==> src/rtl/alu_seq.sv <==
// Sequential ALU with valid/ready handshake and an optional shift-add multiplier.
// Define ALU_SEQ_MUL_EN to build the multiplier; otherwise SEL=111 flags ERR.
module alu_seq #(
  parameter int WIDTH = 8
) (
  input  logic             CLK,
  input  logic             RST_N,
  input  logic [WIDTH-1:0] X,
  input  logic [WIDTH-1:0] Y,
  input  logic [2:0]       SEL,
  input  logic             IN_VALID,
  output logic             IN_READY,
  output logic [WIDTH-1:0] DATA_OUT,
  output logic [WIDTH-1:0] DATA_HI,
  output logic             Cnext,
  output logic             ZERO,
  output logic             ERR,
  output logic             OUT_VALID,
  input  logic             OUT_READY
);

  typedef enum logic [1:0] {
    IDLE,
    BUSY,
    DONE
  } state_e;

  state_e           state_q, state_d;
  logic [WIDTH-1:0] dout_q, dout_d;
  logic [WIDTH-1:0] dhi_q, dhi_d;
  logic             c_q, c_d;
  logic             z_q, z_d;
  logic             err_q, err_d;

  logic [WIDTH-1:0] alu_res;
  logic             alu_c;
  logic             alu_err;
  logic [WIDTH:0]   sum_w;
  logic [WIDTH:0]   diff_w;

`ifdef ALU_SEQ_MUL_EN
  localparam int CW = $clog2(WIDTH);
  localparam logic [CW-1:0] LAST = CW'(WIDTH - 1);

  logic [WIDTH-1:0]   mcand_q, mcand_d;
  logic [2*WIDTH-1:0] prod_q, prod_d;
  logic [CW-1:0]      cnt_q, cnt_d;
  logic [WIDTH:0]     mul_sum;
  logic [2*WIDTH-1:0] prod_step;

  // One step: add multiplicand to the upper half if LSB set, then shift right.
  always_comb begin
    mul_sum = {1'b0, prod_q[2*WIDTH-1:WIDTH]};
    if (prod_q[0]) begin
      mul_sum = mul_sum + {1'b0, mcand_q};
    end
    prod_step = {mul_sum, prod_q[WIDTH-1:1]};
  end
`endif

  always_comb begin
    sum_w   = {1'b0, X} + {1'b0, Y};
    diff_w  = {1'b0, X} - {1'b0, Y};
    alu_res = '0;
    alu_c   = 1'b0;
    alu_err = 1'b0;
    unique case (SEL)
      3'b000: begin
        alu_res = sum_w[WIDTH-1:0];
        alu_c   = sum_w[WIDTH];
      end
      3'b001: begin
        alu_res = diff_w[WIDTH-1:0];
        alu_c   = ~diff_w[WIDTH];
      end
      3'b010: alu_res = X & Y;
      3'b011: alu_res = X | Y;
      3'b100: alu_res = X ^ Y;
      3'b101: begin
        alu_res = {X[WIDTH-2:0], 1'b0};
        alu_c   = X[WIDTH-1];
      end
      3'b110: begin
        alu_res = {1'b0, X[WIDTH-1:1]};
        alu_c   = X[0];
      end
      3'b111: begin
`ifndef ALU_SEQ_MUL_EN
        alu_err = 1'b1;
`endif
      end
      default: ;
    endcase
  end

  always_comb begin
    state_d = state_q;
    dout_d  = dout_q;
    dhi_d   = dhi_q;
    c_d     = c_q;
    z_d     = z_q;
    err_d   = err_q;
`ifdef ALU_SEQ_MUL_EN
    mcand_d = mcand_q;
    prod_d  = prod_q;
    cnt_d   = cnt_q;
`endif
    unique case (state_q)
      IDLE: begin
        if (IN_VALID) begin
`ifdef ALU_SEQ_MUL_EN
          if (SEL == 3'b111) begin
            state_d = BUSY;
            mcand_d = X;
            prod_d  = {{WIDTH{1'b0}}, Y};
            cnt_d   = '0;
          end else
`endif
          begin
            state_d = DONE;
            dout_d  = alu_res;
            dhi_d   = '0;
            c_d     = alu_c;
            z_d     = (alu_res == '0);
            err_d   = alu_err;
          end
        end
      end
      BUSY: begin
`ifdef ALU_SEQ_MUL_EN
        prod_d = prod_step;
        cnt_d  = cnt_q + 1'b1;
        if (cnt_q == LAST) begin
          state_d = DONE;
          dout_d  = prod_step[WIDTH-1:0];
          dhi_d   = prod_step[2*WIDTH-1:WIDTH];
          c_d     = |prod_step[2*WIDTH-1:WIDTH];
          z_d     = (prod_step == '0);
          err_d   = 1'b0;
        end
`else
        state_d = IDLE;
`endif
      end
      DONE: begin
        if (OUT_READY) begin
          state_d = IDLE;
        end
      end
      default: state_d = IDLE;
    endcase
  end

  always_ff @(posedge CLK) begin
    if (!RST_N) begin
      state_q <= IDLE;
      dout_q  <= '0;
      dhi_q   <= '0;
      c_q     <= 1'b0;
      z_q     <= 1'b0;
      err_q   <= 1'b0;
`ifdef ALU_SEQ_MUL_EN
      mcand_q <= '0;
      prod_q  <= '0;
      cnt_q   <= '0;
`endif
    end else begin
      state_q <= state_d;
      dout_q  <= dout_d;
      dhi_q   <= dhi_d;
      c_q     <= c_d;
      z_q     <= z_d;
      err_q   <= err_d;
`ifdef ALU_SEQ_MUL_EN
      mcand_q <= mcand_d;
      prod_q  <= prod_d;
      cnt_q   <= cnt_d;
`endif
    end
  end

  assign IN_READY  = (state_q == IDLE);
  assign OUT_VALID = (state_q == DONE);
  assign DATA_OUT  = dout_q;
  assign DATA_HI   = dhi_q;
  assign Cnext     = c_q;
  assign ZERO      = z_q;
  assign ERR       = err_q;

endmodule

==> config.mk <==
export PLATFORM = ihp-sg13g2
export DESIGN_NAME = alu_seq
export DESIGN_NICKNAME = d
export VERILOG_FILES = /design/src/rtl/alu_seq.sv
export SDC_FILE = /design/constraint.sdc
export NUM_CORES = 1
export LEC_CHECK = 0
export ABC_CLOCK_PERIOD_IN_PS = 4700
export BUFFER_PORTS_ARGS = -buffer_cell sg13g2_buf_1
export CAP_MARGIN = 5
export CORE_MARGIN = 25
export CORE_UTILIZATION = 35
export DETAILED_ROUTE_END_ITERATION = 8
export GPL_TIMING_DRIVEN = 0
export HOLD_SLACK_MARGIN = 0.06
export SLEW_MARGIN = 20
export SYNTH_ARGS = -nofsm -noshare
export SYNTH_HDL_FRONTEND = slang
export SYNTH_SLANG_ARGS = --single-unit
==> constraint.sdc <==
create_clock -name CLK -period 4.7 [get_ports CLK]
set_clock_uncertainty 0.15 [all_clocks]
set_input_delay 0.47 -clock CLK [delete_from_list [all_inputs] [get_ports CLK]]
set_output_delay 0.47 -clock CLK [all_outputs]
set_load 0.01 [all_outputs]
==> results.md, run 1 <==
* Vias in the first global route at 2169
* WHS Path Cells at 2
* Avg WL per Cell at 23.68 um
* Max-fanout violation count at 0
* Post-synthesis register bit count at 12
* Post-synth top area share at 0.1817
* Worst-skew pair later-pin latency at 0.17 ns
* Routed Antenna Nets at 0
* Height of the die at 146.1 um
* IO buf count at 30
* Drt first pass iters at 4
* Fin. max-slew vios at 0
* Syn Area/Cell at 11.72 um2
* Setup Crit Path Kind: in -> reg
* CTS root buf: buf_4
* Nets@finish at 368
* Synth Instances at 276
* Max layer used: Metal5
* WL final at 8123 um
* Vias at 2107
* R2r startpoint: state_q[1]
* Distinct cells, synth at 34
* Drc violations at 0
* Worst vdd ir at 1.226 mV
* Worst slew pin tran at 0.4585 ns
* Netlist Area Pre-Place at 3235 um2
* Final GP Congestion at 0.5124
* Hold buffers post-CTS at 0
* DPL Wire Length at 6746 um
* Ranking of synthesized cells by area: dfrbpq_1, o21ai_1, a21oi_1
* # IOs at 44
* Worst Path Required at 4.61 ns
* Initial antenna violation count at 0
* Fmax at 0.3790 GHz
* Most common cell after layout, fill and taps aside: buf_1
* DRT iter0 DRCs at 158
* Share of layout cells above drive strength 1 at 0.06414
* Post-cts resize count at 0
* Worst setup margin at 2.062 ns
* Hold Crit Class: reg -> reg
* Reg2Reg Setup Slack at 3.38 ns
* WHS Endpoint: ERR
* Final Setup Violations at 0
* First-pass GRT wire length at 13080 um
* Global-route usage over all layers at 0.05118
* Core area at 9027 um2
* WP data arrival at 2.55 ns
* Wire length on Metal2 at 4094 um
* Pwr dens at 82.67 nW/um2
* Syn-to-layout area delta at 15.70%
* CP startpoint kind: primary input
* Setup Buffers After CTS at 0
* CTS tree: done
* Status: completed
* Leak Pwr at 341.2 nW
* Hold path startpoint: ERR
* Setup TNS at 0 ns
* Relative slew slack at 0.8171
* Crit. End Element: register
* Crit path max fanout at 8
* Initial core utilization at 0.3584
* GRT overflow at 0
* N_taps at 0
* Final Hold Violating Endpoints at 0
* Sequential fraction of the synthesis area at 0.1817
* RSZ-0062 raised after global routing: false
* Metal4 wire length at 243 um
* DP Worst Slack at 1.914 ns
* PnR Total Power at 0.3094 mW
* Most frequent cells in the layout: buf_1, o21ai_1, nand2_1
* R2R cell count at 6
* Maximum clock insertion buffer count at 2
* Fin util at 0.4147
* Clk pin slew, worst setup/hold paths at 0.04 ns
* Largest net degree at the start of global routing at 9
* Reported max-cap violation count at 0
* Site Rows at 25
* Period utilisation layout at 0.5614
* Antenna cell count at 0
* Synth Warn # at 1
* Tmin final at 2.638 ns
* Vias/cell at 6.143
* Hold WS at 0.1797 ns
* Metal3 routed WL at 3782 um
* Die footprint at 21360 um2
* Worst reg2reg endpoint: Cnext
* Die width at 146.1 um
* H-tree depth at 1
* Cts bufs inserted at 3
* Area leader, netlist: dfrbpq_1
* Clk sink count at 12
-- routing by layer --
metal	track usage	vias up
Metal5	0	-
Metal4	0	2
Metal3	0.08389	52
Metal2	0.1254	967
Metal1	-	1086
-- worst max-delay path: stages --
cell and delay, ns:
buf_8 0.05, buf_1 0.16, nand3_1 0.17, a221oi_1 0.41, nor2_2 0.12, a221oi_1 0.25
o21ai_1 0.20, xnor2_1 0.14, a221oi_1 0.26, and4_1 0.22, a21o_1 0.10
-- synthesized netlist by cell type --
cell type	count
nor2_1	17
nand2b_1	14
or3_2	1
and3_1	5
dfrbpq_1	12
nor3_1	9
nor2_2	1
xor2_1	6
mux2_2	1
nand4_1	2
nor2b_1	11
nor2b_2	1
buf_4	3
mux2_1	1
and2_1	13
or2_2	2
and4_2	2
nand2_1	28
nand3b_1	3
buf_1	14
o21ai_1	37
and4_1	1
inv_1	13
tiehi	1
buf_8	8
nor4_1	3
xnor2_1	8
a21o_1	5
a22oi_1	11
a21oi_1	25
tielo	1
nand3_1	3
or2_1	1
a221oi_1	13
-- report_power, final --
part           internal [mW]  switching [mW]  total [mW]
sequential             0.146         0.00195       0.148
clock                 0.0235          0.0208      0.0446
combinational         0.0490          0.0677       0.117
total                  0.219          0.0904       0.309
-- worst max-delay path by stage --
stage	start	endpoint	cells after the start
floorplan	X[0]	ZERO	10
global placement	Y[0]	ZERO	10
detailed placement	X[0]	ZERO	11
CTS	X[0]	ZERO	11
global route	X[0]	ZERO	11
finish	X[0]	ZERO	11
-- cell type report --
class                           count  area (um2)
Timing Repair Buffer               46       333.9
Buffer                             25       333.9
Tie cell                           20       145.2
Clock buffer                        3       43.55
Sequential cell                    12       587.9
Multi-Input combinational cell    224        2228
Inverter                           13       70.76
Fill cell                         604        5284
-- kinds of logic after synthesis --
| family | count (synthesis) | share of synthesized area |
|---|---|---|
| AO/OA/AOI/OAI | 91 | 0.2887 |
| flip-flops | 12 | 0.1817 |
| other | 2 | 0.004487 |
| buffers and inverters | 38 | 0.1251 |
| multiplexers | 2 | 0.01178 |
| AND/OR/NAND/NOR | 117 | 0.3253 |
| XOR/XNOR | 14 | 0.06282 |
-- flip-flops by register name, summed over array words and instances (netlist names) --
| register | count |
|---|---|
| DATA_OUT | 8 |
| Cnext | 1 |
| ERR | 1 |
| ZERO | 1 |
| state_q | 1 |
-- per-stage QoR --
| stage | instance area, um2 | instances |
|---|---|---|
| after floorplan | 3366 | 294 |
| after global placement | 3583 | 324 |
| after detailed placement | 3700 | 340 |
| after CTS | 3743 | 343 |
| after global routing | 3743 | 343 |
| final | 3743 | 343 |
(Power assumes the default switching activity.)
==> inputs of run 2 (changes only) <==
--- a/config.mk
+++ b/config.mk
@@ -5,7 +5,7 @@
 export SDC_FILE = /design/constraint.sdc
 export NUM_CORES = 1
 export LEC_CHECK = 0
-export ABC_CLOCK_PERIOD_IN_PS = 4700
+export ABC_CLOCK_PERIOD_IN_PS = 2300
 export BUFFER_PORTS_ARGS = -buffer_cell sg13g2_buf_1
 export CAP_MARGIN = 5
 export CORE_MARGIN = 25
==> constraint.sdc (replaced) <==
create_clock -name CLK -period 2.3 [get_ports CLK]
set_clock_uncertainty 0.15 [all_clocks]
set_input_delay 0.23 -clock CLK [delete_from_list [all_inputs] [get_ports CLK]]
set_output_delay 0.23 -clock CLK [all_outputs]
set_load 0.01 [all_outputs]
==> run 2 against run 1 <==
  * Clock-buffer cell count unchanged
  * Wire length grew 0.39%
  * Clock power rose by 100%
  * Setup slack worse by 1.9 ns
  * Cell count rose by 1.2%
  * Die area unchanged
  * Sequential power increased by 100%
  * Total power increased by 110%
  * Highest routed layer unchanged
==> results.md, run 2 (same netlist as run 1, synthesis figures left out) <==
* Relative slew slack at 0.8158
* Initial antenna violation count at 0
* Leak Pwr at 339.1 nW
* Final Hold Violating Endpoints at 0
* Worst vdd ir at 2.507 mV
* DRT iter0 DRCs at 144
* PnR Total Power at 0.6352 mW
* Height of the die at 146.1 um
* Hold Crit Class: in -> reg
* Crit. End Element: register
* Die width at 146.1 um
* Crit path max fanout at 8
* Pwr dens at 168.2 nW/um2
* N_taps at 0
* CTS tree: done
* Most common cell after layout, fill and taps aside: buf_1
* Site Rows at 25
* CP top delay family: compound AO/OA/AOI/OAI gates
* Worst Path Buf+Inv at 4
* Fmax at 0.4726 GHz
* Worst-skew pair later-pin latency at 0.17 ns
* Clk sink count at 12
* Maximum clock insertion buffer count at 2
* Hold WS at 0.1172 ns
* Status: completed
* Nets@finish at 372
* Period utilisation layout at 0.9199
* Initial core utilization at 0.3584
* GRT overflow at 0
* Tmin final at 2.116 ns
* Setup TNS at 0 ns
* RSZ-0062 raised after global routing: false
* Drc violations at 0
* Hold buffers post-CTS at 0
* Vias/cell at 6.124
* Most frequent cells in the layout: buf_1, o21ai_1, nand2_1
* Syn-to-layout area delta at 16.71%
* Max-fanout violation count at 0
* Drt first pass iters at 4
* Share of layout cells above drive strength 1 at 0.06916
* Cts bufs inserted at 3
* Fin util at 0.4183
* WL final at 8155 um
* Clk pin slew, worst setup/hold paths at 0.04 ns
* Finished Cell Area at 3776 um2
* Die footprint at 21360 um2
* # IOs at 44
* Avg WL per Cell at 23.50 um
* Max reg flops at 8
* Placed inst area at 3700 um2
* Crit-path slowest cell: a221oi_1
* Post-cts resize count at 0
* WP data arrival at 2.03 ns
* First-pass GRT wire length at 13110 um
* Final GP Congestion at 0.5124
* Worst-path cell chain: buf_8 > buf_1 > nand3_1 > a221oi_1 > buf_2 > nor2_2 > a221oi_1 > o21ai_1 > xnor2_1 > a221oi_1 > buf_2 > and4_1 > a21o_1
* Vias in the first global route at 2178
* Reg2Reg Setup Slack at 0.97 ns
* Final Setup Violations at 0
* Fin. max-slew vios at 0
* Worst slew pin tran at 0.4620 ns
* Routed Antenna Nets at 0
* Global-route usage over all layers at 0.05132
* Setup Crit Path Kind: in -> reg
* DPL Wire Length at 6746 um
* Worst stage delay on the critical path at 0.23 ns
* CTS root buf: buf_4
* CP startpoint kind: primary input
* IO buf count at 30
* Core area at 9027 um2
* Vias at 2125
* Worst Path Required at 2.21 ns
* Fillers at 604
* H-tree depth at 1
* Largest net degree at the start of global routing at 9
* Antenna cell count at 0
* Reported max-cap violation count at 0
* Critical Path Most Common Cell: a221oi_1
[run 2: changes by cell type in the layout (fill, tap and decap cells not counted), sizes merged]
cell / before / now
buf: 74 / 78
[run 2: what timing repair did]
item | 4_1_cts | 5_1_grt
pin swaps | 1 | 0
setup buffers | 2 | 2
endpoints found under the setup margin | 1 | 1
[run 2: final timing paths]
check	start	end	depth (start not counted)
max	X[0]	ZERO	13
min	RST_N	Cnext	3
max reg2reg	state_q[1]	Cnext	6
min reg2reg	ERR	ERR	2
[run 2: layout make-up]
cell class / count / area [um2] / area share
Multi-Input combinational cell: 224 / 2228 / 0.5901
Clock buffer: 3 / 43.55 / 0.01153
Inverter: 13 / 70.76 / 0.01874
Buffer: 25 / 333.9 / 0.08842
Sequential cell: 12 / 587.9 / 0.1557
Timing Repair Buffer: 50 / 366.5 / 0.09707
Tie cell: 20 / 145.2 / 0.03844
[run 2: per-stage QoR]
| stage | setup slack [ns] | instances |
|---|---|---|
| 3_5_place_dp | -0.2459 | 340 |
| 5_1_grt | 0.05417 | 347 |
| 3_3_place_gp | -0.1921 | 324 |
| 6_report | 0.1842 | 347 |
| 4_1_cts | 0.1305 | 345 |
| 2_1_floorplan | 0.3960 | 294 |
[run 2: report_power, final]
part	internal [mW]	switching, mW
clock	0.0480	0.0430
sequential	0.299	0.00399
combinational	0.103	0.138
[run 2: metal layers]
metal	GRT usage	up-vias	wire (um)
Metal2	0.1256	964	4047
Metal1	-	1094	-
Metal3	0.08422	64	3763
Metal5	0	-	31
Metal4	0	3	312
[run 2: worst register-to-register path: stages (launching register included)]
cell	delay [ns]
dfrbpq_1	0.19
inv_1	0.07
nand2_1	0.23
buf_8	0.15
buf_1	0.15
nor4_1	0.18
a21oi_1	0.08
==> inputs of run 3 (changes only) <==
--- a/config.mk
+++ b/config.mk
@@ -8,11 +8,14 @@
 export ABC_CLOCK_PERIOD_IN_PS = 2300
 export BUFFER_PORTS_ARGS = -buffer_cell sg13g2_buf_1
 export CAP_MARGIN = 5
+export CELL_PAD_IN_SITES_DETAIL_PLACEMENT = 0
+export CELL_PAD_IN_SITES_GLOBAL_PLACEMENT = 1
 export CORE_MARGIN = 25
-export CORE_UTILIZATION = 35
+export CORE_UTILIZATION = 38
 export DETAILED_ROUTE_END_ITERATION = 8
 export GPL_TIMING_DRIVEN = 0
 export HOLD_SLACK_MARGIN = 0.06
+export PLACE_DENSITY_LB_ADDON = 0.1
 export SLEW_MARGIN = 20
 export SYNTH_ARGS = -nofsm -noshare
 export SYNTH_HDL_FRONTEND = slang
==> run 3 against run 2 <==
  * Sequential power barely moved
  * First-iteration DRC count rose by 10%
  * Maximum frequency fell by 0.77%
  * Critical path type unchanged
  * Critical endpoint unchanged
  * Largest power group unchanged
  * Sequential share of layout area hardly changed
  * Cell area down 0.29%
  * Worst hold slack worse by 0.0068 ns
  * Register-to-register slack hardly changed
  * Critical path depth decreased by 2
==> results.md, run 3 (same netlist as run 1, synthesis figures left out) <==
* WL final at 8278 um
* Most common cell after layout, fill and taps aside: buf_1
* CTS root buf: buf_4
* Syn-to-layout area delta at 16.38%
* Crit. End Element: register
* Relative slew slack at 0.8193
* CTS tree: done
* Fmax at 0.4690 GHz
* DPL Wire Length at 6958 um
* Initial antenna violation count at 0
* Worst Path Required at 2.21 ns
* Drt first pass iters at 4
* Fin. max-slew vios at 0
* IO buf count at 30
* Fillers at 562
* Wire length on Metal2 at 4229 um
* N_taps at 0
* Clk sink count at 12
* Global-route usage over all layers at 0.05673
* Worst slew pin tran at 0.4530 ns
* Antenna cell count at 0
* First-pass GRT wire length at 12970 um
* Hold Crit Class: in -> reg
* Core area at 8317 um2
* Final Setup Violations at 0
* Hold buffers post-CTS at 0
* GR Util Metal2 at 0.1396
* Share of layout cells above drive strength 1 at 0.06358
* Worst-skew pair later-pin latency at 0.17 ns
* Drc violations at 0
* CP startpoint kind: primary input
* Vias/cell at 5.908
* DP Worst Slack at -0.2434 ns
* Max reg flops at 8
* Pwr dens at 168.1 nW/um2
* GRT Metal3 Usage at 0.08943
* GR peak layer: Metal2
* Cts bufs inserted at 3
* Setup Crit Path Kind: in -> reg
* H-tree depth at 1
* Fin util at 0.4527
* Initial core utilization at 0.3890
* Routed Antenna Nets at 0
* WP data arrival at 2.04 ns
* Die footprint at 20240 um2
* Metal4 wire length at 309 um
* Die width at 142.3 um
* Most frequent cells in the layout: buf_1, o21ai_1, nand2_1
* Largest net degree at the start of global routing at 9
* Nets@finish at 371
* Tmin final at 2.132 ns
* Post-cts resize count at 0
* Worst setup margin at 0.1677 ns
* Height of the die at 142.3 um
* Metal4 Use GR at 0.004196
* Vias at 2044
* Cells after DPL at 340
* Final GP Congestion at 0.4875
* Crit path max fanout at 8
* Reported max-cap violation count at 0
* # IOs at 44
* GRT overflow at 0
* Avg WL per Cell at 23.92 um
* Clk pin slew, worst setup/hold paths at 0.04 ns
* Post-route insts no fill at 346
* DRT iter0 DRCs at 159
* Period utilisation layout at 0.9271
* Status: completed
* Vias in the first global route at 2046
* Site Rows at 24
* Metal3 routed WL at 3740 um
* Leak Pwr at 293.3 nW
* Max-fanout violation count at 0
* Maximum clock insertion buffer count at 2
* Worst vdd ir at 3.726 mV
* Final Hold Violating Endpoints at 0
==> run 3: changes by cell type in the layout (fill, tap and decap cells not counted) <==
| cell | previous run | this run |
|---|---|---|
| buf_2 | 2 | 0 |
| buf_1 | 62 | 63 |
==> run 3: report_power, final <==
| part | switching, mW | internal (mW) |
|---|---|---|
| Combinational | 0.139 | 0.102 |
| Clock | 0.0422 | 0.0480 |
| Sequential | 0.00337 | 0.299 |
| Total | 0.184 | 0.448 |
==> run 3: area by class of cell <==
class                   instances  area [um2]  share of cell area
clock buffers                   3       43.55             0.01157
multi-input cells             224        2228              0.5918
tie cells                      20       145.2             0.03855
plain buffers                  25       333.9             0.08867
repair buffers                 49       355.6             0.09446
inverters                      13       70.76             0.01880
flip-flops and latches         12       587.9              0.1561
==> run 3: critical path, cell delays in order <==
cell and delay [ns]:
buf_8 0.05, buf_1 0.18, nand3_1 0.18, a221oi_1 0.23, nor2_2 0.10, a221oi_1 0.21
o21ai_1 0.16, xnor2_1 0.13, a221oi_1 0.25, and4_1 0.22, a21o_1 0.11
==> run 3: routing by layer <==
| metal | share of wire | vias up |
|---|---|---|
| Metal1 | - | 1097 |
| Metal3 | 0.45 | 47 |
| Metal4 | 0.037 | 0 |
| Metal2 | 0.51 | 900 |
| Metal5 | 0 | - |
==> run 3: timing repair <==
item | 4_1_cts | 5_1_grt
pin swaps | 1 | 2
endpoints found under the setup margin | 1 | 1
setup buffers | 1 | 2
==> run 3: worst paths after layout <==
kind | startpoint | endpoint | slack [ns] | depth (start not counted)
hold / removal | RST_N | Cnext | 0.11 | 3
setup reg to reg | state_q[1] | Cnext | 0.97 | 6
setup / recovery | X[0] | ZERO | 0.17 | 11
hold reg to reg | ERR | ERR | 0.18 | 2
==> run 3: through the flow <==
step	power [mW]	cell area (um2)	setup TNS, ns	hold WS, ns
3_3_place_gp	0.5359	3583	-0.2467	0.1621
6_report	0.6329	3765	0	0.1104
3_5_place_dp	0.5429	3700	-0.4296	0.1706
4_1_cts	0.6331	3750	0	0.1134
5_1_grt	0.6788	3765	-0.01190	0.1133
2_1_floorplan	0.4740	3366	0	0.1671
